File: src/rtl/ctech_lib_clk_pkg.sv
// rtl/ctech_lib_clk_pkg.sv - shared types and limits for the gated clock branch sequencer
package ctech_lib_clk_pkg;

    typedef enum logic [1:0] {
        OFF  = 2'd0,
        WAKE = 2'd1,
        ON   = 2'd2,
        HYST = 2'd3
    } ctech_clk_gate_state_t;

    // wake_cnt is 4 bits wide, so the settle time cannot exceed this
    localparam int CTECH_CLK_WAKE_MAX = 15;

endpackage

File: src/rtl/ctech_lib_clk_dncnt.sv
// rtl/ctech_lib_clk_dncnt.sv - loadable down counter that saturates at zero, with zero flag
module ctech_lib_clk_dncnt #(
    parameter int W = 4
) (
    input  logic         clk,
    input  logic         rst_b,
    input  logic         load,
    input  logic [W-1:0] load_val,
    input  logic         dec,
    output logic         zero
);

    logic [W-1:0] cnt_q;
    logic [W-1:0] cnt_d;

    always_comb begin
        cnt_d = cnt_q;
        if (load) begin
            cnt_d = load_val;
        end else if (dec && (cnt_q != '0)) begin
            cnt_d = cnt_q - W'(1);
        end
    end

    always_ff @(posedge clk or negedge rst_b) begin
        if (!rst_b) begin
            cnt_q <= '0;
        end else begin
            cnt_q <= cnt_d;
        end
    end

    assign zero = (cnt_q == '0);

endmodule

File: src/rtl/ctech_lib_clk_gate_ctrl.sv
// rtl/ctech_lib_clk_gate_ctrl.sv - request/ack sequencer driving the enable of one gated clock branch
module ctech_lib_clk_gate_ctrl
    import ctech_lib_clk_pkg::*;
#(
    parameter int NUM_REQ  = 4,
    parameter int HYST_W   = 8,
    parameter int WAKE_CYC = 2
) (
    input  logic               clk,
    input  logic               rst_b,
    input  logic [NUM_REQ-1:0] req,
    output logic [NUM_REQ-1:0] ack,
    input  logic               force_on,
    input  logic [HYST_W-1:0]  hyst_val,
    output logic               clken,
    output logic               clk_active
);

    if ((WAKE_CYC < 1) || (WAKE_CYC > CTECH_CLK_WAKE_MAX)) begin : g_bad_wake_cyc
        $error("ctech_lib_clk_gate_ctrl: WAKE_CYC must be in 1..15");
    end
    if ((NUM_REQ < 1) || (NUM_REQ > 16)) begin : g_bad_num_req
        $error("ctech_lib_clk_gate_ctrl: NUM_REQ must be in 1..16");
    end

    ctech_clk_gate_state_t state_q, state_d;
    logic                  clken_q, clken_d;
    logic                  clk_active_q, clk_active_d;
    logic [NUM_REQ-1:0]    ack_q, ack_d;

    logic any_req;
    logic wake_load, wake_dec, wake_zero;
    logic hyst_load, hyst_dec, hyst_zero;

    always_comb begin
        any_req   = (|req) | force_on;
        state_d   = state_q;
        wake_load = 1'b0;
        hyst_load = 1'b0;
        case (state_q)
            OFF: begin
                if (any_req) begin
                    state_d   = WAKE;
                    wake_load = 1'b1;
                end
            end
            // Settle time always runs to completion, even if requests vanish
            WAKE: begin
                if (wake_zero) begin
                    state_d = ON;
                end
            end
            ON: begin
                if (!any_req) begin
                    if (hyst_val == '0) begin
                        state_d = OFF;
                    end else begin
                        state_d   = HYST;
                        hyst_load = 1'b1;
                    end
                end
            end
            // A new request wins over an expiring hysteresis count
            HYST: begin
                if (any_req) begin
                    state_d = ON;
                end else if (hyst_zero) begin
                    state_d = OFF;
                end
            end
            default: state_d = OFF;
        endcase

        wake_dec     = (state_q == WAKE);
        hyst_dec     = (state_q == HYST) && !any_req;
        clken_d      = (state_d != OFF);
        clk_active_d = (state_d == ON);
        ack_d        = ((state_q == ON) && (state_d == ON)) ? req : '0;
    end

    always_ff @(posedge clk or negedge rst_b) begin
        if (!rst_b) begin
            state_q      <= OFF;
            clken_q      <= 1'b0;
            clk_active_q <= 1'b0;
            ack_q        <= '0;
        end else begin
            state_q      <= state_d;
            clken_q      <= clken_d;
            clk_active_q <= clk_active_d;
            ack_q        <= ack_d;
        end
    end

    ctech_lib_clk_dncnt #(.W(4)) u_wake_cnt (
        .clk      (clk),
        .rst_b    (rst_b),
        .load     (wake_load),
        .load_val (4'(WAKE_CYC - 1)),
        .dec      (wake_dec),
        .zero     (wake_zero)
    );

    ctech_lib_clk_dncnt #(.W(HYST_W)) u_hyst_cnt (
        .clk      (clk),
        .rst_b    (rst_b),
        .load     (hyst_load),
        .load_val (hyst_val - HYST_W'(1)),
        .dec      (hyst_dec),
        .zero     (hyst_zero)
    );

    assign clken      = clken_q;
    assign clk_active = clk_active_q;
    assign ack        = ack_q;

endmodule
File: config.mk
export PLATFORM = asap7
export DESIGN_NAME = ctech_lib_clk_gate_ctrl
export DESIGN_NICKNAME = d
export VERILOG_FILES = /design/src/rtl/ctech_lib_clk_pkg.sv /design/src/rtl/ctech_lib_clk_dncnt.sv /design/src/rtl/ctech_lib_clk_gate_ctrl.sv
export SDC_FILE = /design/constraint.sdc
export NUM_CORES = 1
export LEC_CHECK = 0
export BUFFER_PORTS_ARGS = -buffer_cell BUFx2_ASAP7_75t_R
export CORE_MARGIN = 2
export CORE_UTILIZATION = 45
export CORNER = BC
export DETAILED_ROUTE_END_ITERATION = 8
export PLACE_DENSITY = 0.78
export SLEW_MARGIN = 20
export SYNTH_ARGS = -nofsm -noshare
export SYNTH_HDL_FRONTEND = slang
export SYNTH_SLANG_ARGS = --single-unit
File: constraint.sdc
# times in ps, capacitances in fF
create_clock -name clk -period 515 [get_ports clk]
set_clock_uncertainty 5 [all_clocks]
set_input_delay 77.25 -clock clk [delete_from_list [all_inputs] [get_ports clk]]
set_output_delay 77.25 -clock clk [all_outputs]
set_load 3 [all_outputs]
# After elaboration in Yosys (flattened, before gate mapping)
# Cells that the tools add are included.
[totals] ff_bits=20 in_bits=15 out_inout_bits=6 elab_cells=46
[classes] add_sub_neg=3 eq_ne=4 mux=17 n_bitwise=1 n_reduce_logical=15
[op_table] cell="$logic_not A8 Y1" n=2
[op_table] cell="$mux W8" n=2
[op_table] cell="$sub A8 B1 Y8 const B" n=2
[op_table] cell="$mux W2" n=6
[op_table] cell="$mux W4" n=3
[op_table] cell="$pmux W2 S4" n=1
[op_table] cell="$reduce_bool A8 Y1" n=1
[op_table] cell="$eq A2 B2 Y1 const B" n=3
[op_table] cell="$reduce_bool A2 Y1" n=3
[op_table] cell="$mux W1" n=5
[op_table] cell="$logic_and A1 B1 Y1" n=4
[op_table] cell="$logic_not A4 Y1" n=1
[op_table] cell="$reduce_bool A4 Y1" n=1
[op_table] cell="$reduce_or A4 Y1" n=1
[op_table] cell="$sub A4 B1 Y4 const B" n=1
[op_table] cell="$eq A2 B1 Y1 const B" n=1
[op_table] cell="$logic_not A2 Y1" n=1
[op_table] cell="$logic_not A1 Y1" n=1
[op_table] cell="$or A1 B1 Y1" n=1

# Longest topological paths before layout
# Gate-level depths: netlist of the first run.
[logic_depth] ltp_word=7 mapped_depth=8 ltp_nobuf=6

# Modules after synthesis
# Synthesis of the first run repeated with hierarchy kept, for this count alone.
[hier_totals] cells_unflattened=142 area_unflattened_um2=19.508
[modules_own_cells] mod="ctech_lib_clk_dncnt at u_hyst_cnt" instances=1 cells_each=59 area_each_um2=8.063 seq_area_each_um2=3.033
[modules_own_cells] mod="ctech_lib_clk_gate_ctrl" instances=1 cells_each=57 area_each_um2=7.698 seq_area_each_um2=3.033
[modules_own_cells] mod="ctech_lib_clk_dncnt at u_wake_cnt" instances=1 cells_each=26 area_each_um2=3.747 seq_area_each_um2=1.516

# Least setup slack after synthesis of the first run
# OpenSTA, ideal clock, no wires.
[synth_timing] kind="input to register" from="input hyst_val[3]" to="register u_hyst_cnt.cnt_q[7]" setup_ps=5.3 t_arrival_ps=252.5 t_required_ps=504.7 setup_slack_ps=252.2 cell_stages=8 n_path_buf=2 cell_sequence="OR4x1 > OA211x2 > BUFx6f > AND3x2 > AO221x1 > BUFx6f > OR5x1 > AO22x2"
[synth_between] elab_chain_cells=5 word_cells_on_any_way=7 cone_classes="add/sub (1); mux (4); reduce/logical (2)"
[synth_lines] element="from (decl)" line="ctech_lib_clk_gate_ctrl.sv:14" source="input logic [HYST_W-1:0] hyst_val,"
[synth_lines] element="parallel branches: the longest is 5 deep, another holds $sub A8 B1 Y8"
[synth_lines] element="to (signal assigned)" line="ctech_lib_clk_dncnt.sv:29" source="cnt_q <= cnt_d;"
[synth_lines] element="to (decl)" line="ctech_lib_clk_dncnt.sv:13" source="logic [W-1:0] cnt_q;"
# Several ways; the timed one is not identified.
# A chain may end at the register's enable or synchronous reset.

# Worst setup path in the final report of the first run
[layout_timing] from="input hyst_val[0]" to="register u_hyst_cnt.cnt_q[4]"
# The elaborated chain is that of the path after synthesis.

==> summary.md, run 1 <==
| Metric | Value |
|---|---|
| Peak Freq | `3.88 GHz` |
| Slew headroom | `0.800` |
| Fill cells | `204` |
| Sequential area share after synthesis | `0.403` |
| GPL Wtd Cong | `0.509` |
| Post-Route WL | `342 um` |
| Multi-input combinational cell area | `9.90 um^2` |
| Top FF cell, synth | `DFFASRHQNx1` |
| Status | `finished, final reports clean` |
| CTS root buf | `BUFx2` |
| Top post-synthesis cells by area | `DFFASRHQNx1 (40%), XNOR2x2 (6.8%), AND2x2 (4.6%), AND3x1 (4.6%), INVx1 (4.2%)` |
| Die area | `110 um^2` |
| Async SR Flop Fraction | `1.00` |
| Ports | `21` |
| DR WL/cell | `1.55 um` |
| Crit share post-route | `0.501` |
| Minimum clock period after layout | `258 ps` |
| Die Ht | `10.5 um` |
| Reg power frac | `0.436` |
| Avg Cell Area, Syn | `0.138 um^2` |
| Slew Limit Fails | `0` |
| Area delta synth->final | `18.7%` |
| #FFs+latches synth | `20` |
| Post CTS Setup Buffer Count | `0` |
| CTS clock-pin slew for the worst setup and hold paths | `24 ps` |
| Router iterations before antenna repair | `2` |
| Global-route wire length before repair | `575 um` |
| Hold buffers post-CTS | `0` |
| Leakage | `0.0114 uW` |
| Worst slew pin tran | `64.0 ps` |
| Startpoint Class | `input pin` |
| Vias in the first global route | `1240` |
| Gate power share | `0.381` |
| Nets | `190` |
| CTS Buf Count | `3` |
| Critical path class | `input pin to flip-flop` |
| Final Hold Vio Count | `0` |
| Register area | `7.58 um^2` |
| Number of I/O port buffers | `20` |
| Worst Path Arrival | `274 ps` |
| Max Cap Viol | `0` |
| Sw Pwr | `65.6 uW` |
| Worst IR Drop VDD | `0.00232 V` |
| Setup WS post-layout | `257 ps` |
| Post-Place Worst Slack | `221 ps` |
| Library cells used by synthesis | `32` |
| Crit end category | `flip-flop` |
| DRC | `0` |
| Vias | `1301` |
| DIE WIDTH | `10.5 um` |
| M3 wire len | `161 um` |
| Cells after Synth | `136` |
| Clock network fraction of total power | `0.183` |
| Ratio of cells with drive above 1 in the final layout | `0.322` |
| GRT Total Usage | `0.0387` |
| Top cells by count, synth | `DFFASRHQNx1 (20), INVx1 (18), AND2x2 (10), AND3x1 (10), XNOR2x2 (8)` |
| Clk sinks | `20` |
| Util after Layout | `0.564` |
| Area fraction of the dominant cell type after synthesis | `0.403` |
| Total negative setup slack | `0 ps` |
| Top routing layer in use | `M5` |
| Finish-stage setup viols | `0` |
| Syn Std Cell Area | `18.8 um^2` |
| Pwr/cell area | `8370 nW/um^2` |
| Largest net degree at the start of global routing | `21` |
| Post-CTS Resized | `0` |
| Row count | `23` |
| Most frequent cell after synthesis | `DFFASRHQNx1` |
| Clock latency on the worst-skew pair | `34 ps` |
| WL M2 | `136 um` |
| P_int | `121 uW` |
| Ys Warns | `1` |
| Via-to-Cell Ratio | `5.91` |
| DR WL M4 | `38 um` |
| FF-to-FF setup slack | `276 ps` |
| N_diodes | `0` |
| RSZ-0062 raised after global routing | `false` |
| Crit path required time | `531 ps` |
| Gr ovfl total | `0` |
| CTS tree | `done` |
| H-tree depth | `1` |
| Hold Path Class | `flip-flop to flip-flop` |
| Switch share | `0.351` |
| Core Region | `39.6 um^2` |
| Starting Density | `0.476` |
| CTS Buffer Depth | `2` |
| Routed Antenna Nets | `0` |
| Initial drt markers | `50` |
| Area leader, netlist | `DFFASRHQNx1` |
| Crit Path Max Fanout | `12` |
| Post-DP HPWL | `287 um` |
[sequential cells by signal, summed over array words and instances (netlist names)]
signal / cells
u_wake_cnt.cnt_q: 4
u_hyst_cnt.cnt_q: 8
state_q: 2
clken: 1
clk_active: 1
ack: 4
[cell families after synthesis]
kind of cell,Yosys count,synth area share
DFF,20,0.403
xor gates and xnor gates,8,0.0682
other,1,0.00232
AOI/OAI and AO/OA,27,0.165
buffers and inverters,23,0.0689
and+or+nand+nor,57,0.293
[worst max-delay path: stages]
cell and delay, ps:
BUFx2 16, OR4x1 29, OA211x2 38, NAND2x1 29, AO221x1 43, XNOR2x2 27
AO21x1 13
[through the flow]
step	cells	hold slack [ps]	total power (uW)	area (um^2)
final	220	38.7	187	22.3
after global routing	220	40.9	193	22.3
after CTS	220	38.6	187	22.3
after detailed placement	216	38.7	155	21.9
after global placement	216	38.3	154	21.9
after floorplan	155	35.8	142	19.7
[worst paths after layout]
check	startpoint	endpoint	cells after the start
setup / recovery	hyst_val[0]	u_hyst_cnt.cnt_q[4]	7
hold / removal	u_wake_cnt.cnt_q[3]	u_wake_cnt.cnt_q[3]	1
setup reg to reg	state_q[1]	u_hyst_cnt.cnt_q[4]	6
hold reg to reg	u_wake_cnt.cnt_q[3]	u_wake_cnt.cnt_q[3]	1
max in group asynchronous	rst_b	u_hyst_cnt.cnt_q[2]	1
min in group asynchronous	rst_b	u_wake_cnt.cnt_q[2]	1
[power groups by stage]
| stage | registers, uW | clock network [uW] | logic (uW) |
|---|---|---|---|
| 2_1_floorplan | 80.8 | 0 | 61.4 |
| 3_3_place_gp | 83.2 | 0 | 70.3 |
| 3_5_place_dp | 83.3 | 0 | 71.3 |
| 4_1_cts | 81.6 | 34.5 | 71.4 |
| 5_1_grt | 82.4 | 35.9 | 74.6 |
| 6_report | 81.5 | 34.3 | 71.2 |
[metal layers]
layer,GRT usage,vias to the layer above
M2,0.0919,703
M7,0,-
M4,0.0139,4
M6,0,0
M3,0.0725,69
M1,-,525
M5,0.0101,0
[layout make-up]
cell class                 instances  share of cell area
clock buffer                       4              0.0176
inverter                          18              0.0352
multi-input combinational         92               0.443
sequential                        20               0.339
tap                               46              0.0601
tie                               20              0.0392
timing repair buffer              20              0.0653
[cells in the final DEF, fill, tap and decap left out, drive strengths merged, types with 4 or more instances in the layout]
cell type	synthesis	final
NOR2	7	7
AOI21	5	5
AO21	8	8
DFFASRHQN	20	20
TIEHI	1	20
BUF	5	24
XNOR2	8	8
AND2	10	10
OR4	4	4
AND3	11	11
AND4	6	6
NAND2	6	6
INV	18	18
OR3	4	4
(Power assumes the default switching activity.)
==> run 2: changes to the inputs <==
--- a/config.mk
+++ b/config.mk
@@ -10,7 +10,7 @@
 export CORE_UTILIZATION = 45
 export CORNER = BC
 export DETAILED_ROUTE_END_ITERATION = 8
-export PLACE_DENSITY = 0.78
+export PLACE_DENSITY = 0.8
 export SLEW_MARGIN = 20
 export SYNTH_ARGS = -nofsm -noshare
 export SYNTH_HDL_FRONTEND = slang
==> constraint.sdc (replaced) <==
# times in ps, capacitances in fF
create_clock -name clk -period 230 [get_ports clk]
set_clock_uncertainty 5 [all_clocks]
set_input_delay 34.5 -clock clk [delete_from_list [all_inputs] [get_ports clk]]
set_output_delay 34.5 -clock clk [all_outputs]
set_load 3 [all_outputs]
==> run 2 against run 1 <==
Clock-buffer cell count decreased by 1. Core utilization increased by 2.8 points. Largest cell class unchanged. Cell area increased by 5.0%. First-iteration DRC count decreased by 32%. Largest power group is now combinational cells. Sequential share of layout area decreased by 1.6 points. Critical endpoint is now clken. Clock power increased by 86%. Worst hold slack got worse by 32 ps.
==> summary.md, run 2 (synthesized netlist as in run 1, its figures left out) <==
| Metric | Value |
|---|---|
| Startpoint Class | `flip-flop` |
| Register area | `7.58 um^2` |
| Clock latency on the worst-skew pair | `35 ps` |
| Routed Antenna Nets | `0` |
| Status | `finished, final reports clean` |
| Peak Freq | `4.63 GHz` |
| Crit share post-route | `0.940` |
| Commonest non-fill, non-tap cell in the layout | `BUFx2` |
| CTS tree | `done` |
| Total negative setup slack | `0 ps` |
| Via-to-Cell Ratio | `5.95` |
| Area delta synth->final | `24.6%` |
| Crit Path Max Fanout | `5` |
| Worst slew pin tran | `65.7 ps` |
| Crit path required time | `259 ps` |
| Crit end category | `flip-flop` |
| Post-DP HPWL | `303 um` |
| Multi-input combinational cell area | `9.90 um^2` |
| Vias | `1392` |
| DIE WIDTH | `10.5 um` |
| GPL Wtd Cong | `0.526` |
| CTS root buf | `BUFx2` |
| Initial drt markers | `34` |
| Core Region | `39.6 um^2` |
| Hold Path Class | `input pin to flip-flop` |
| Pwr/cell area | `18000 nW/um^2` |
| Number of I/O port buffers | `20` |
| RSZ-0062 raised after global routing | `false` |
| Final Hold Vio Count | `0` |
| Die Ht | `10.5 um` |
| Largest net degree at the start of global routing | `21` |
| Beginning of the worst hold path | `req[2]` |
| CTS Buf Count | `3` |
| Critical path class | `flip-flop to flip-flop` |
| CTS clock-pin slew for the worst setup and hold paths | `27 ps` |
| Ratio of cells with drive above 1 in the final layout | `0.372` |
| N_diodes | `0` |
| Fill cells | `202` |
| Crit path launch | `u_hyst_cnt.cnt_q[1]` |
| Nets | `204` |
| Row count | `23` |
| Slew Limit Fails | `0` |
| Post-route cell area | `23.4 um^2` |
| Global-route wire length before repair | `592 um` |
| GRT Total Usage | `0.0406` |
| Minimum clock period after layout | `216 ps` |
| Slew headroom | `0.795` |
| DRC | `0` |
| Max Cap Viol | `0` |
| Ports | `21` |
| Placed Instance Area | `23.1 um^2` |
| Die area | `110 um^2` |
| Finish-stage setup viols | `0` |
| Max reg flops | `8` |
| Gr ovfl total | `0` |
| H-tree depth | `1` |
| Worst R2R Start | `u_hyst_cnt.cnt_q[1]` |
| Leakage | `0.0126 uW` |
| DR WL/cell | `1.54 um` |
| Worst IR Drop VDD | `0.00514 V` |
| Post-Route WL | `360 um` |
| CTS Buffer Depth | `2` |
| Clk sinks | `20` |
| Top reg by flops | `u_hyst_cnt.cnt_q` |
| Starting Density | `0.476` |
| Most frequent cells in the layout | `BUFx2 (24), DFFASRHQNx1 (20), TIEHIx1 (20), INVx1 (18), BUFx3 (13)` |
| Router iterations before antenna repair | `2` |
| Post-CTS Resized | `0` |
| Vias in the first global route | `1303` |
| Worst Path Arrival | `245 ps` |
==> run 2: path summary, 6_finish.rpt <==
path | end | slack [ps] | cells past startpoint
worst min-delay path | ack[2] | 6 | 2
worst max-delay path | clken | 14 | 6
worst max register to register | clken | 14 | 6
max in group asynchronous | ack[0] | 195 | 2
worst min register to register | u_wake_cnt.cnt_q[3] | 39 | 1
min in group asynchronous | u_wake_cnt.cnt_q[2] | 9 | 2
==> run 2: through the flow <==
| stage | setup WS [ps] | util | hold slack, ps | instances | power (uW) |
|---|---|---|---|---|---|
| after floorplan | 9.95 | - | 12.6 | 155 | 318 |
| after global routing | 8.62 | 0.592 | 4.91 | 234 | 435 |
| after detailed placement | 0.248 | 0.583 | 39.0 | 229 | 360 |
| after global placement | 2.55 | 0.583 | 38.2 | 229 | 358 |
| final | 13.9 | 0.592 | 6.36 | 234 | 422 |
| after CTS | 15.8 | 0.592 | 6.56 | 234 | 421 |
==> run 2: area by class of cell <==
type / instances / share of cell area
Clock inverter: 1 / 0.00311
Multi-Input combinational cell: 92 / 0.422
Inverter: 18 / 0.0336
Clock buffer: 3 / 0.00933
Sequential cell: 20 / 0.323
Tie cell: 20 / 0.0373
Tap cell: 46 / 0.0572
Timing Repair Buffer: 34 / 0.114
==> run 2: report_power, final <==
part           switching, uW  internal [uW]
Sequential              25.1            151
Combinational           86.2           95.8
Clock                   43.6           20.3
Total                    155            267
==> run 2: metal layers <==
layer  vias up  track usage  wire, um
M1         553            -         -
M2         756       0.0936       150
M3          77       0.0792       169
M4           6       0.0106        30
M5           0       0.0139         9
M6           0            0         0
M7           -            0         0
==> run 2: critical path: stages, from the launching register on <==
cell and delay (ps):
DFFASRHQNx1 54, AND4x1 32, AOI211x1 26, AO22x1 36
BUFx3 21, OR3x1 22, OR2x2 17
==> run 2: repair_timing <==
item	4_1_cts	5_1_grt
endpoints found under the hold margin	9	0
hold buffers	1	0
setup buffers	0	0
